**config.mk**
```make
export PLATFORM = asap7
export DESIGN_NAME = fp32_compare
export DESIGN_NICKNAME = d
export VERILOG_FILES = /design/src/rtl/fp32_compare_pkg.sv /design/src/rtl/fp32_classify.sv /design/src/rtl/fp32_compare.sv
export SDC_FILE = /design/constraint.sdc
export NUM_CORES = 1
export LEC_CHECK = 0
export ABC_AREA = 1
export BUFFER_PORTS_ARGS = -buffer_cell BUFx2_ASAP7_75t_R
export CAP_MARGIN = 20
export CORE_UTILIZATION = 30
export CORNER = TC
export DETAILED_ROUTE_END_ITERATION = 7
export PLACE_DENSITY_LB_ADDON = 0.08
export SETUP_SLACK_MARGIN = 5.0
export SLEW_MARGIN = 20
export SYNTH_ARGS = -nofsm -noshare
export SYNTH_HDL_FRONTEND = slang
export SYNTH_HIERARCHICAL = 1
export SYNTH_MINIMUM_KEEP_SIZE = 0
export SYNTH_SLANG_ARGS = --single-unit
```
**constraint.sdc**
```tcl
# times in ps, capacitances in fF
create_clock -name i_clk -period 220 [get_ports i_clk]
set_clock_uncertainty 5 [all_clocks]
set_input_delay 33 -clock i_clk [delete_from_list [all_inputs] [get_ports i_clk]]
set_output_delay 33 -clock i_clk [all_outputs]
set_load 3 [all_outputs]
```
**src/rtl/fp32_compare_pkg.sv**
```systemverilog
// fp32_compare_pkg: FP32 field widths, exponent constants, compare operator codes
// and the stage-1 register layout shared by the comparator files.
package fp32_compare_pkg;
    localparam int FP_W  = 32;
    localparam int EXP_W = 8;
    localparam int MAN_W = 23;
    localparam int HI_W  = 16;
    localparam int LO_W  = 15;
    localparam logic [EXP_W-1:0] EXP_ONES  = '1;
    localparam logic [EXP_W-1:0] EXP_ZEROS = '0;
    localparam int OP_GT = 0;
    localparam int OP_LT = 1;
    localparam int OP_EQ = 2;
    localparam int OP_GE = 3;
    localparam int OP_LE = 4;
    localparam int OP_NE = 5;

    typedef struct packed {
        logic nan_a;
        logic nan_b;
        logic zero_a;
        logic zero_b;
        logic sign_a;
        logic sign_b;
        logic hi_gt;
        logic hi_eq;
        logic lo_gt;
        logic lo_eq;
    } stage1_t;

    function automatic logic apply_op(input int op, input logic gt, input logic eq);
        return op == OP_GT ? gt :
               op == OP_LT ? ~gt & ~eq :
               op == OP_EQ ? eq :
               op == OP_GE ? gt | eq :
               op == OP_LE ? ~gt :
               ~eq;
    endfunction
endpackage

```
**src/rtl/fp32_classify.sv**
```systemverilog
// fp32_classify: per-operand NaN / zero / sign detection, with optional
// flushing of subnormals to zero.
module fp32_classify import fp32_compare_pkg::*; #(
    parameter int FLUSH_DENORM = 1
) (
    input  logic [FP_W-1:0] i_x,
    output logic            o_nan,
    output logic            o_zero,
    output logic            o_sign
);
    logic [EXP_W-1:0] exp_f;
    logic [MAN_W-1:0] man_f;

    assign exp_f  = i_x[FP_W-2 -: EXP_W];
    assign man_f  = i_x[MAN_W-1:0];
    assign o_nan  = exp_f == EXP_ONES && man_f != '0;
    assign o_zero = exp_f == EXP_ZEROS && (man_f == '0 || FLUSH_DENORM != 0);
    assign o_sign = i_x[FP_W-1];
endmodule

```
**src/rtl/fp32_compare.sv**
```systemverilog
// fp32_compare: two-stage pipelined IEEE-754 binary32 comparator; stage 1
// classifies operands and splits the magnitude compare, stage 2 orders and applies OP.
module fp32_compare import fp32_compare_pkg::*; #(
    parameter int OP           = 0,
    parameter int FLUSH_DENORM = 1
) (
    input  logic            i_clk,
    input  logic            i_rst_n,
    input  logic            i_a_valid,
    input  logic [FP_W-1:0] i_a,
    input  logic            i_b_valid,
    input  logic [FP_W-1:0] i_b,
    output logic            o_result_valid,
    output logic [7:0]      o_result,
    output logic            o_unordered
);
    logic            nan_a, nan_b, zero_a, zero_b, sign_a, sign_b;
    logic [HI_W-1:0] hi_a, hi_b;
    logic [LO_W-1:0] lo_a, lo_b;
    stage1_t         s1_d, s1_q;
    logic            v1_q, v2_q, res_d, res_q, unord_d, unord_q;
    logic            nan, mag_gt, mag_eq, neg_a, neg_b, eq, gt;

    fp32_classify #(.FLUSH_DENORM(FLUSH_DENORM)) u_cls_a (
        .i_x(i_a), .o_nan(nan_a), .o_zero(zero_a), .o_sign(sign_a)
    );
    fp32_classify #(.FLUSH_DENORM(FLUSH_DENORM)) u_cls_b (
        .i_x(i_b), .o_nan(nan_b), .o_zero(zero_b), .o_sign(sign_b)
    );

    assign hi_a = i_a[FP_W-2 -: HI_W];
    assign hi_b = i_b[FP_W-2 -: HI_W];
    assign lo_a = i_a[LO_W-1:0];
    assign lo_b = i_b[LO_W-1:0];

    always_comb begin
        s1_d = '{nan_a: nan_a, nan_b: nan_b, zero_a: zero_a, zero_b: zero_b,
                 sign_a: sign_a, sign_b: sign_b,
                 hi_gt: hi_a > hi_b, hi_eq: hi_a == hi_b,
                 lo_gt: lo_a > lo_b, lo_eq: lo_a == lo_b};
    end

    // A zero (incl. flushed subnormal) counts as non-negative so +0 == -0.
    always_comb begin
        nan     = s1_q.nan_a | s1_q.nan_b;
        mag_gt  = s1_q.hi_gt | (s1_q.hi_eq & s1_q.lo_gt);
        mag_eq  = s1_q.hi_eq & s1_q.lo_eq;
        neg_a   = s1_q.sign_a & ~s1_q.zero_a;
        neg_b   = s1_q.sign_b & ~s1_q.zero_b;
        eq      = (s1_q.zero_a & s1_q.zero_b) | (neg_a == neg_b && mag_eq);
        gt      = ~eq & (neg_a != neg_b ? neg_b : (neg_a ? ~mag_gt : mag_gt));
        res_d   = v1_q & (nan ? OP == OP_NE : apply_op(OP, gt, eq));
        unord_d = v1_q & nan;
    end

    always_ff @(posedge i_clk or negedge i_rst_n) begin
        if (!i_rst_n) begin
            v1_q    <= 1'b0;
            s1_q    <= '0;
            v2_q    <= 1'b0;
            res_q   <= 1'b0;
            unord_q <= 1'b0;
        end else begin
            v1_q    <= i_a_valid & i_b_valid;
            s1_q    <= s1_d;
            v2_q    <= v1_q;
            res_q   <= res_d;
            unord_q <= unord_d;
        end
    end

    assign o_result_valid = v2_q;
    assign o_result       = {7'b0, res_q};
    assign o_unordered    = unord_q;
endmodule

```
==> impl_metrics.yaml, run 1 <==
outcome:
  status: "complete, no violations"
place:
  dp.final_hpwl_microns: 545
  numPortBuffers: 70
  gp_congestion: 0.521
sta:
  setup_violations: 0
  tightest_slew_ps: 59.2
  max-slew-margin-rel: 0.815
  rsz0062_at_grt: "false"
  drv_slew: 0
  finalHoldViolCount: 0
  fmax_ghz: 5.82
  fin_crit_sh: 0.781
  fin_crit_ps: 172
  tns_ps: 0
setup_path:
  critPathKind: "flip-flop to output port"
  cp.arrival_ps: 134
  cp_max_fo: 1
  cp-start-kind: "flip-flop"
  end_kind: "output port"
  crit_required_ps: 182
synth:
  netlist_area_sq_um: 30.0
  ys_seq_elements: 14
  syn-mean-instance-area_sq_um: 0.112
  syn_inst: 267
  seq_area_frac_synth: 0.177
  ys_types: 27
  ys_warn_count: 34
finish:
  syn_to_final_growth_pct: 27.6
  drive_above_1_share: 0.380
  final_nets: 427
  antenna_cells: 0
  postLayoutCoreUtil: 0.396
routing:
  drc_errors: 0
  drtIter0Drc: 5
  first_pass_iters: 3
  vias: 2229
  post_drt_wl_per_cell_microns: 1.33
  vias_per_cell: 5.18
  drt.antenna.violating_nets: 0
  wl_microns: 570
clock_tree:
  root_buffer: "BUFx2"
  cts_buffer_depth: 2
  clkTransAtPathRegs_ps: 24
  cts_max_level: 1
  cts_resized: 0
  cts_made_buffers: 3
  cts_tree: "done"
  cts.sinks: 14
  clk_latency_ps: 42
grt:
  grt_max_degree: 15
  grt_pass1_vias: 2392
  grt_first_pass_wirelength_microns: 973
  track_usage: 0.0508
  overflow: 0
power_and_ir_drop:
  power.leakage_nw: 24.3
  finalPower_w: 0.000243
  ir_drop_mv: 4.37
  power.density_mw_per_mm2: 6340
floorplan:
  die_x_microns: 12
  core_sq_um: 96.6
  std_cell_rows: 36
  die_h_microns: 12
  initial_utilization: 0.311
  dieArea_sq_um: 144
  ios: 78
worst_hold_path:
  hp-class: "primary input to flip-flop"
job:
  maxCapViolCount: 0
[registers in the layout, summed over array words and instances, names as in the netlist]
name,flops
o_result_valid,1
v1_q,1
s1_q,10
o_unordered,1
res_q,1
[layout by cell type, fill, tap and decap left out]
cell / instances
MAJx2: 7
AND3x1: 1
BUFx2: 81
OA211x2: 1
AND2x2: 8
TIEHIx1: 14
BUFx8: 1
TIELOx1: 7
NAND3x1: 3
INVx1: 49
XOR2x1: 5
NAND2x2: 8
XOR2x2: 13
NOR2x2: 7
OAI22x1: 2
AOI21x1: 12
XNOR2x1: 4
INVx2: 4
AND4x1: 8
DFFASRHQNx1: 14
NOR3x1: 6
OAI21x1: 14
XNOR2x2: 4
NOR2x1: 46
AOI22x1: 2
NAND2x1: 35
INVx4: 1
OA22x2: 1
[per-layer routing]
| metal | share of wire | wire [microns] | vias up | global-route usage |
|---|---|---|---|---|
| M1 | - | - | 951 | - |
| M2 | 0.39 | 225 | 1138 | 0.108 |
| M3 | 0.41 | 236 | 99 | 0.0912 |
| M4 | 0.10 | 57 | 41 | 0.0272 |
| M5 | 0.088 | 50 | 0 | 0.0253 |
| M6 | 0 | 0 | 0 | 0 |
| M7 | 0 | 0 | - | 0 |
[cells in the mapped netlist, drive strengths merged]
cell | number | area (sq um)
AND2 | 8 | 0.700
TIEHI | 1 | 0.0437
AND4 | 8 | 0.816
AOI21 | 12 | 1.40
OAI22 | 2 | 0.292
NAND3 | 3 | 0.481
OA211 | 1 | 0.117
DFFASRHQN | 14 | 5.31
TIELO | 1 | 0.0437
BUF | 10 | 0.729
NOR3 | 6 | 0.962
XNOR2 | 8 | 1.34
OAI21 | 14 | 1.63
OA22 | 1 | 0.146
MAJ | 7 | 0.919
AOI22 | 2 | 0.292
NOR2 | 53 | 5.04
INV | 54 | 2.46
XOR2 | 18 | 2.96
NAND2 | 43 | 4.23
AND3 | 1 | 0.0875
[per-stage QoR]
step	cell area, sq um	hold slack (ps)	instances	setup WS [ps]
2_1_floorplan	30.8	6.84	286	47.5
3_3_place_gp	37.3	33.5	418	16.8
3_5_place_dp	37.3	33.5	418	15.1
4_1_cts	37.9	0.0442	425	46.5
5_1_grt	38.3	10.5	430	38.6
6_report	38.3	13.2	430	48.3
[report_power, final]
part           internal [W]  switching [W]  total (W)
combinational     0.0000600      0.0000779   0.000138
sequential        0.0000514     0.00000122  0.0000526
clock             0.0000291      0.0000232  0.0000523
[area by class of cell]
class,instances,area [sq um]
Clock buffer,4,0.394
Tie cell,21,0.919
Sequential cell,14,5.31
Fill cell,574,58.3
Multi-Input combinational cell,187,21.4
Timing Repair Buffer,78,5.69
Inverter,54,2.46
Tap cell,72,2.10
[cell families (layout without fill, tap and decap cells)]
logic type | Yosys count | count (layout) | share of synthesized area
AO/OA/AOI/OAI | 32 | 32 | 0.129
flip-flops | 14 | 14 | 0.177
AND/OR/NAND/NOR | 122 | 122 | 0.411
adder cells (fa/ha/maj) | 7 | 7 | 0.0306
XOR/XNOR | 26 | 26 | 0.143
other | 2 | 21 | 0.00292
buffers and inverters | 64 | 136 | 0.106
[critical path: stages, from the launching register on]
cell and delay [ps]:
DFFASRHQNx1 58, INVx1 11, BUFx2 23
[timing repair]
| action | in CTS | in global routing |
|---|---|---|
| hold buffers | 3 | 5 |
| setup buffers | 0 | 0 |
| hold endpoints to repair | 16 | 14 |
[worst paths after layout]
check                                           end       startpoint  cells after the start  slack, ps
max in group asynchronous  o_result_valid$_DFF_PN0_          i_rst_n                      3        175
min in group asynchronous         s1_q[4]$_DFF_PN0_          i_rst_n                      3         16
hold / removal                    s1_q[6]$_DFF_PN0_          i_b[28]                      3         13
hold reg to reg               o_unordered$_DFF_PN0_   v1_q$_DFF_PN0_                      1         47
setup reg to reg                    res_q$_DFF_PN0_   v1_q$_DFF_PN0_                      4         53
setup / recovery                        o_result[0]  res_q$_DFF_PN0_                      2         48
Power figures use the tool's default switching activity.
==> run 2: changes to the inputs <==
Clock period 220 ps to 180 ps, I/O delays scaled along.
==> run 2 against run 1 <==
Against the previous run:
- sequential cell count is the same
- global-route usage is 0.31 points higher
- non-clock buffer count increased by 73
- setup slack got worse by 34 ps
- hold slack lost 2.3 ps
- cell count up 17%
==> impl_metrics.yaml, run 2 (synthesized netlist as in run 1, its figures left out) <==
floorplan:
  dieArea_sq_um: 144
  initial_utilization: 0.311
  die_x_microns: 12
  core_sq_um: 96.6
  ios: 78
  die_h_microns: 12
  std_cell_rows: 36
setup_path:
  cp.arrival_ps: 133
  critPathBufInv: 2
  cp-start-kind: "flip-flop"
  critPathKind: "flip-flop to output port"
  crit_slowest_cell: "DFFASRHQNx1"
  rr_worst_depth: 4
  crit_cells: 2
  cp_max_fo: 1
  slowest_delay_ps: 58
  path_delay_family: "flip-flops"
  crit_required_ps: 148
  cp_cell_sequence: "INVx1 -> BUFx2"
  end_kind: "output port"
routing:
  drt.antenna.violating_nets: 0
  drtIter0Drc: 18
  post_drt_wl_per_cell_microns: 1.20
  vias: 2453
  wl_microns: 601
  first_pass_iters: 3
  vias_per_cell: 4.89
  drc_errors: 0
place:
  placedCellCount: 491
  gp_congestion: 0.514
  numPortBuffers: 70
  dpl-instance-area_sq_um: 43.9
  dp_slack_ps: -14.3
  dp.final_hpwl_microns: 589
grt:
  grt_max_degree: 15
  overflow: 0
  track_usage: 0.0539
  grt_pass1_vias: 2634
  grt_first_pass_wirelength_microns: 1050
clock_tree:
  post-cts-setup-buffers: 0
  root_buffer: "BUFx2"
  cts_tree: "done"
  clkTransAtPathRegs_ps: 23
  cts_made_buffers: 3
  clk_latency_ps: 41
  cts.sinks: 14
  holdBufCountCts: 8
  cts_resized: 0
  cts_buffer_depth: 2
  cts_max_level: 1
outcome:
  status: "complete, no violations"
finish:
  antenna_cells: 0
  syn_to_final_growth_pct: 48.9
  final_cells: 502
  final_nets: 500
  largest_reg_flops: 10
  drive_above_1_share: 0.484
  largest-register: "s1_q"
  layout.cells.most_common: "BUFx2"
  most-common-layout-cells: "BUFx2, BUFx3, INVx1, NOR2x1, NAND2x1"
  postLayoutCellArea_sq_um: 44.7
  postLayoutCoreUtil: 0.463
sta:
  drv_slew: 0
  rsz0062_at_grt: "false"
  fmax_ghz: 6.05
  finalHoldViolCount: 0
  setup_violations: 0
  max-slew-margin-rel: 0.818
  fin_crit_ps: 165
  tightest_slew_ps: 58.3
  fin_crit_sh: 0.919
  fin_ws_ps: 14.6
power_and_ir_drop:
  power.leakage_nw: 32.4
  ir_drop_mv: 2.73
  finalPower_w: 0.000317
  power.density_mw_per_mm2: 7100
worst_hold_path:
  hp-class: "primary input to async pin"
job:
  maxCapViolCount: 0
[run 2: changes by cell type in the layout (fill, tap and decap cells not counted)]
cell    before  now
BUFx3        0   70
BUFx8        1    0
BUFx6f       0    3
[run 2: routing by layer]
layer  routed length, microns  global-route usage  vias to the layer above
M1                          -                   -                     1097
M3                        264               0.106                      102
M4                         49              0.0206                       43
M5                         46              0.0233                        0
M7                          0                   0                        -
M2                        241               0.115                     1211
M6                          0                   0                        0
[run 2: final timing paths]
kind	start	end	slack (ps)
max in group asynchronous	i_rst_n	s1_q[0]$_DFF_PN0_	140
min in group i_clk	i_a[31]	s1_q[5]$_DFF_PN0_	14
hold / removal	i_rst_n	s1_q[5]$_DFF_PN0_	11
setup reg to reg	v1_q$_DFF_PN0_	res_q$_DFF_PN0_	16
hold reg to reg	v1_q$_DFF_PN0_	o_unordered$_DFF_PN0_	49
setup / recovery	o_unordered$_DFF_PN0_	o_unordered	15
[run 2: final cells by class]
cell class                 instances  area, sq um
fill                             571         51.9
multi-input combinational        187         21.4
timing repair buffer             151         12.2
sequential                        14         5.31
inverter                          54         2.46
tap                               72         2.10
tie                               21        0.919
clock buffer                       3        0.219
[run 2: power breakdown]
group | total (W) | internal [W] | switching (W)
logic | 0.000209 | 0.000106 | 0.000103
registers | 0.0000643 | 0.0000628 | 0.00000149
clock network | 0.0000434 | 0.0000173 | 0.0000262
[run 2: through the flow]
| stage | hold slack (ps) | TNS [ps] |
|---|---|---|
| floorplan | 0.837 | 0 |
| global placement | 27.6 | -33.6 |
| detailed placement | 27.8 | -39.6 |
| CTS | 11.6 | 0 |
| global route | 11.8 | 0 |
| finish | 10.9 | 0 |
[run 2: worst reg2reg max path, stage by stage, from the launching register on]
cell and delay [ps]:
DFFASRHQNx1 67, INVx1 18, AND3x1 30, OAI21x1 14, NOR3x1 15
==> run 3: changes to the inputs <==
Settings changed: ABC_CLOCK_PERIOD_IN_PS set to 180, CORE_UTILIZATION 30 to 53.
==> run 3 against run 2 <==
Against the previous run:
- global-route usage rose by 3.2 points
- sequential power barely moved
- via count rose by 4.8%
- largest cell class unchanged
- utilization rose by 35 points
- critical path type is now flip-flop to flip-flop
- power rose by 6.6%
- cell count fell by 3.6%
==> impl_metrics.yaml, run 3 (synthesized netlist as in run 1, its figures left out) <==
worst_hold_path:
  hp-class: "primary input to async pin"
routing:
  drtIter0Drc: 4
  vias: 2571
  vias_per_cell: 5.31
  wl_microns: 589
  drt.antenna.violating_nets: 0
  first_pass_iters: 3
  drc_errors: 0
  post_drt_wl_per_cell_microns: 1.22
floorplan:
  die_h_microns: 9.52
  dieArea_sq_um: 90.7
  die_x_microns: 9.52
  core_sq_um: 54.3
  std_cell_rows: 27
  ios: 78
  initial_utilization: 0.552
power_and_ir_drop:
  power.leakage_nw: 32.5
  power.density_mw_per_mm2: 7640
  ir_drop_mv: 2.05
finish:
  most-common-layout-cells: "BUFx2, BUFx3, INVx1, NOR2x1, NAND2x1"
  postLayoutCellArea_sq_um: 44.2
  largest-register: "s1_q"
  layout.cells.most_common: "BUFx2"
  final_cells: 484
  final_nets: 499
  largest_reg_flops: 10
  syn_to_final_growth_pct: 47.4
  antenna_cells: 0
  drive_above_1_share: 0.484
grt:
  track_usage: 0.0860
  overflow: 0
  grt_first_pass_wirelength_microns: 1020
  grt_pass1_vias: 2667
  grt_max_degree: 15
setup_path:
  rr_startpoint: "v1_q$_DFF_PN0_"
  critPathKind: "flip-flop to flip-flop"
  slowest_delay_ps: 68
  reg2reg_to: "res_q$_DFF_PN0_"
  crit_required_ps: 200
  crit_slowest_cell: "DFFASRHQNx1"
  cp_cell_sequence: "INVx1 -> AND3x1 -> OAI21x1 -> NOR3x1"
  cp_max_fo: 2
  cp-start-kind: "flip-flop"
  cp.arrival_ps: 188
  end_kind: "flip-flop"
  rr_worst_depth: 4
  ff2ff_setup_slack_ps: 12
job:
  maxCapViolCount: 0
clock_tree:
  cts_buffer_depth: 2
  cts_resized: 0
  cts.sinks: 14
  clk_latency_ps: 41
  cts_tree: "done"
  cts_max_level: 1
  root_buffer: "BUFx2"
  cts_made_buffers: 3
  clkTransAtPathRegs_ps: 26
  holdBufCountCts: 8
  post-cts-setup-buffers: 0
place:
  gp_congestion: 0.559
  dpl-instance-area_sq_um: 43.3
  dp.final_hpwl_microns: 568
  placedCellCount: 472
  numPortBuffers: 70
sta:
  drv_slew: 0
  tightest_slew_ps: 57.7
  fin_crit_sh: 0.936
  fmax_ghz: 5.94
  rsz0062_at_grt: "false"
  fin_crit_ps: 168
  worst_hold_slack_ps: 11.8
  max-slew-margin-rel: 0.820
  setup_violations: 0
  finalHoldViolCount: 0
outcome:
  status: "complete, no violations"
-- run 3: changes by cell type in the layout (fill, tap and decap cells not counted) --
cell / previous run / this run
BUFx3: 70 / 69
BUFx8: 0 / 1
-- run 3: where the power goes --
group | total (W) | internal (W) | switching, W
registers | 0.0000644 | 0.0000628 | 0.00000167
logic | 0.000210 | 0.000106 | 0.000104
clock network | 0.0000640 | 0.0000356 | 0.0000284
-- run 3: layout make-up --
cell class	count	area, sq um
well taps	54	1.57
clock buffers	4	0.394
inverters	54	2.46
multi-input cells	187	21.4
fillers	320	10.1
flip-flops and latches	14	5.31
tie cells	21	0.919
repair buffers	150	12.2
-- run 3: critical path, delay by kind of cell, from the launching register on --
kind	cells	cell delay (ps)
simple gates	2	46
flops	1	68
buf+inv	1	18
compound gates	1	15
-- run 3: stage by stage --
step | util | total power [W] | setup slack [ps] | setup TNS (ps)
4_1_cts | 0.814 | 0.000339 | 10.5 | 0
5_1_grt | 0.814 | 0.000351 | 6.00 | 0
3_5_place_dp | 0.796 | 0.000273 | -12.2 | -29.5
6_report | 0.814 | 0.000338 | 11.5 | 0
2_1_floorplan | - | 0.000179 | 13.5 | 0
3_3_place_gp | 0.796 | 0.000271 | -9.01 | -21.4
-- run 3: routing by layer --
layer	routed length, microns	GRT usage	up-vias
M1	-	-	1097
M6	0	0	0
M3	298	0.188	132
M7	0	0	-
M4	64	0.0262	40
M5	43	0.0369	0
M2	182	0.165	1302
-- run 3: worst max path at each step --
stage / from / endpoint / slack (ps) / cells past startpoint
3_5_place_dp: i_b[10] / s1_q[1]$_DFF_PN0_ / -12 / 9
2_1_floorplan: i_b[29] / s1_q[3]$_DFF_PN0_ / 14 / 7
4_1_cts: v1_q$_DFF_PN0_ / res_q$_DFF_PN0_ / 11 / 4
3_3_place_gp: i_b[10] / s1_q[1]$_DFF_PN0_ / -9 / 9
6_report: v1_q$_DFF_PN0_ / res_q$_DFF_PN0_ / 12 / 4
5_1_grt: v1_q$_DFF_PN0_ / res_q$_DFF_PN0_ / 6 / 4
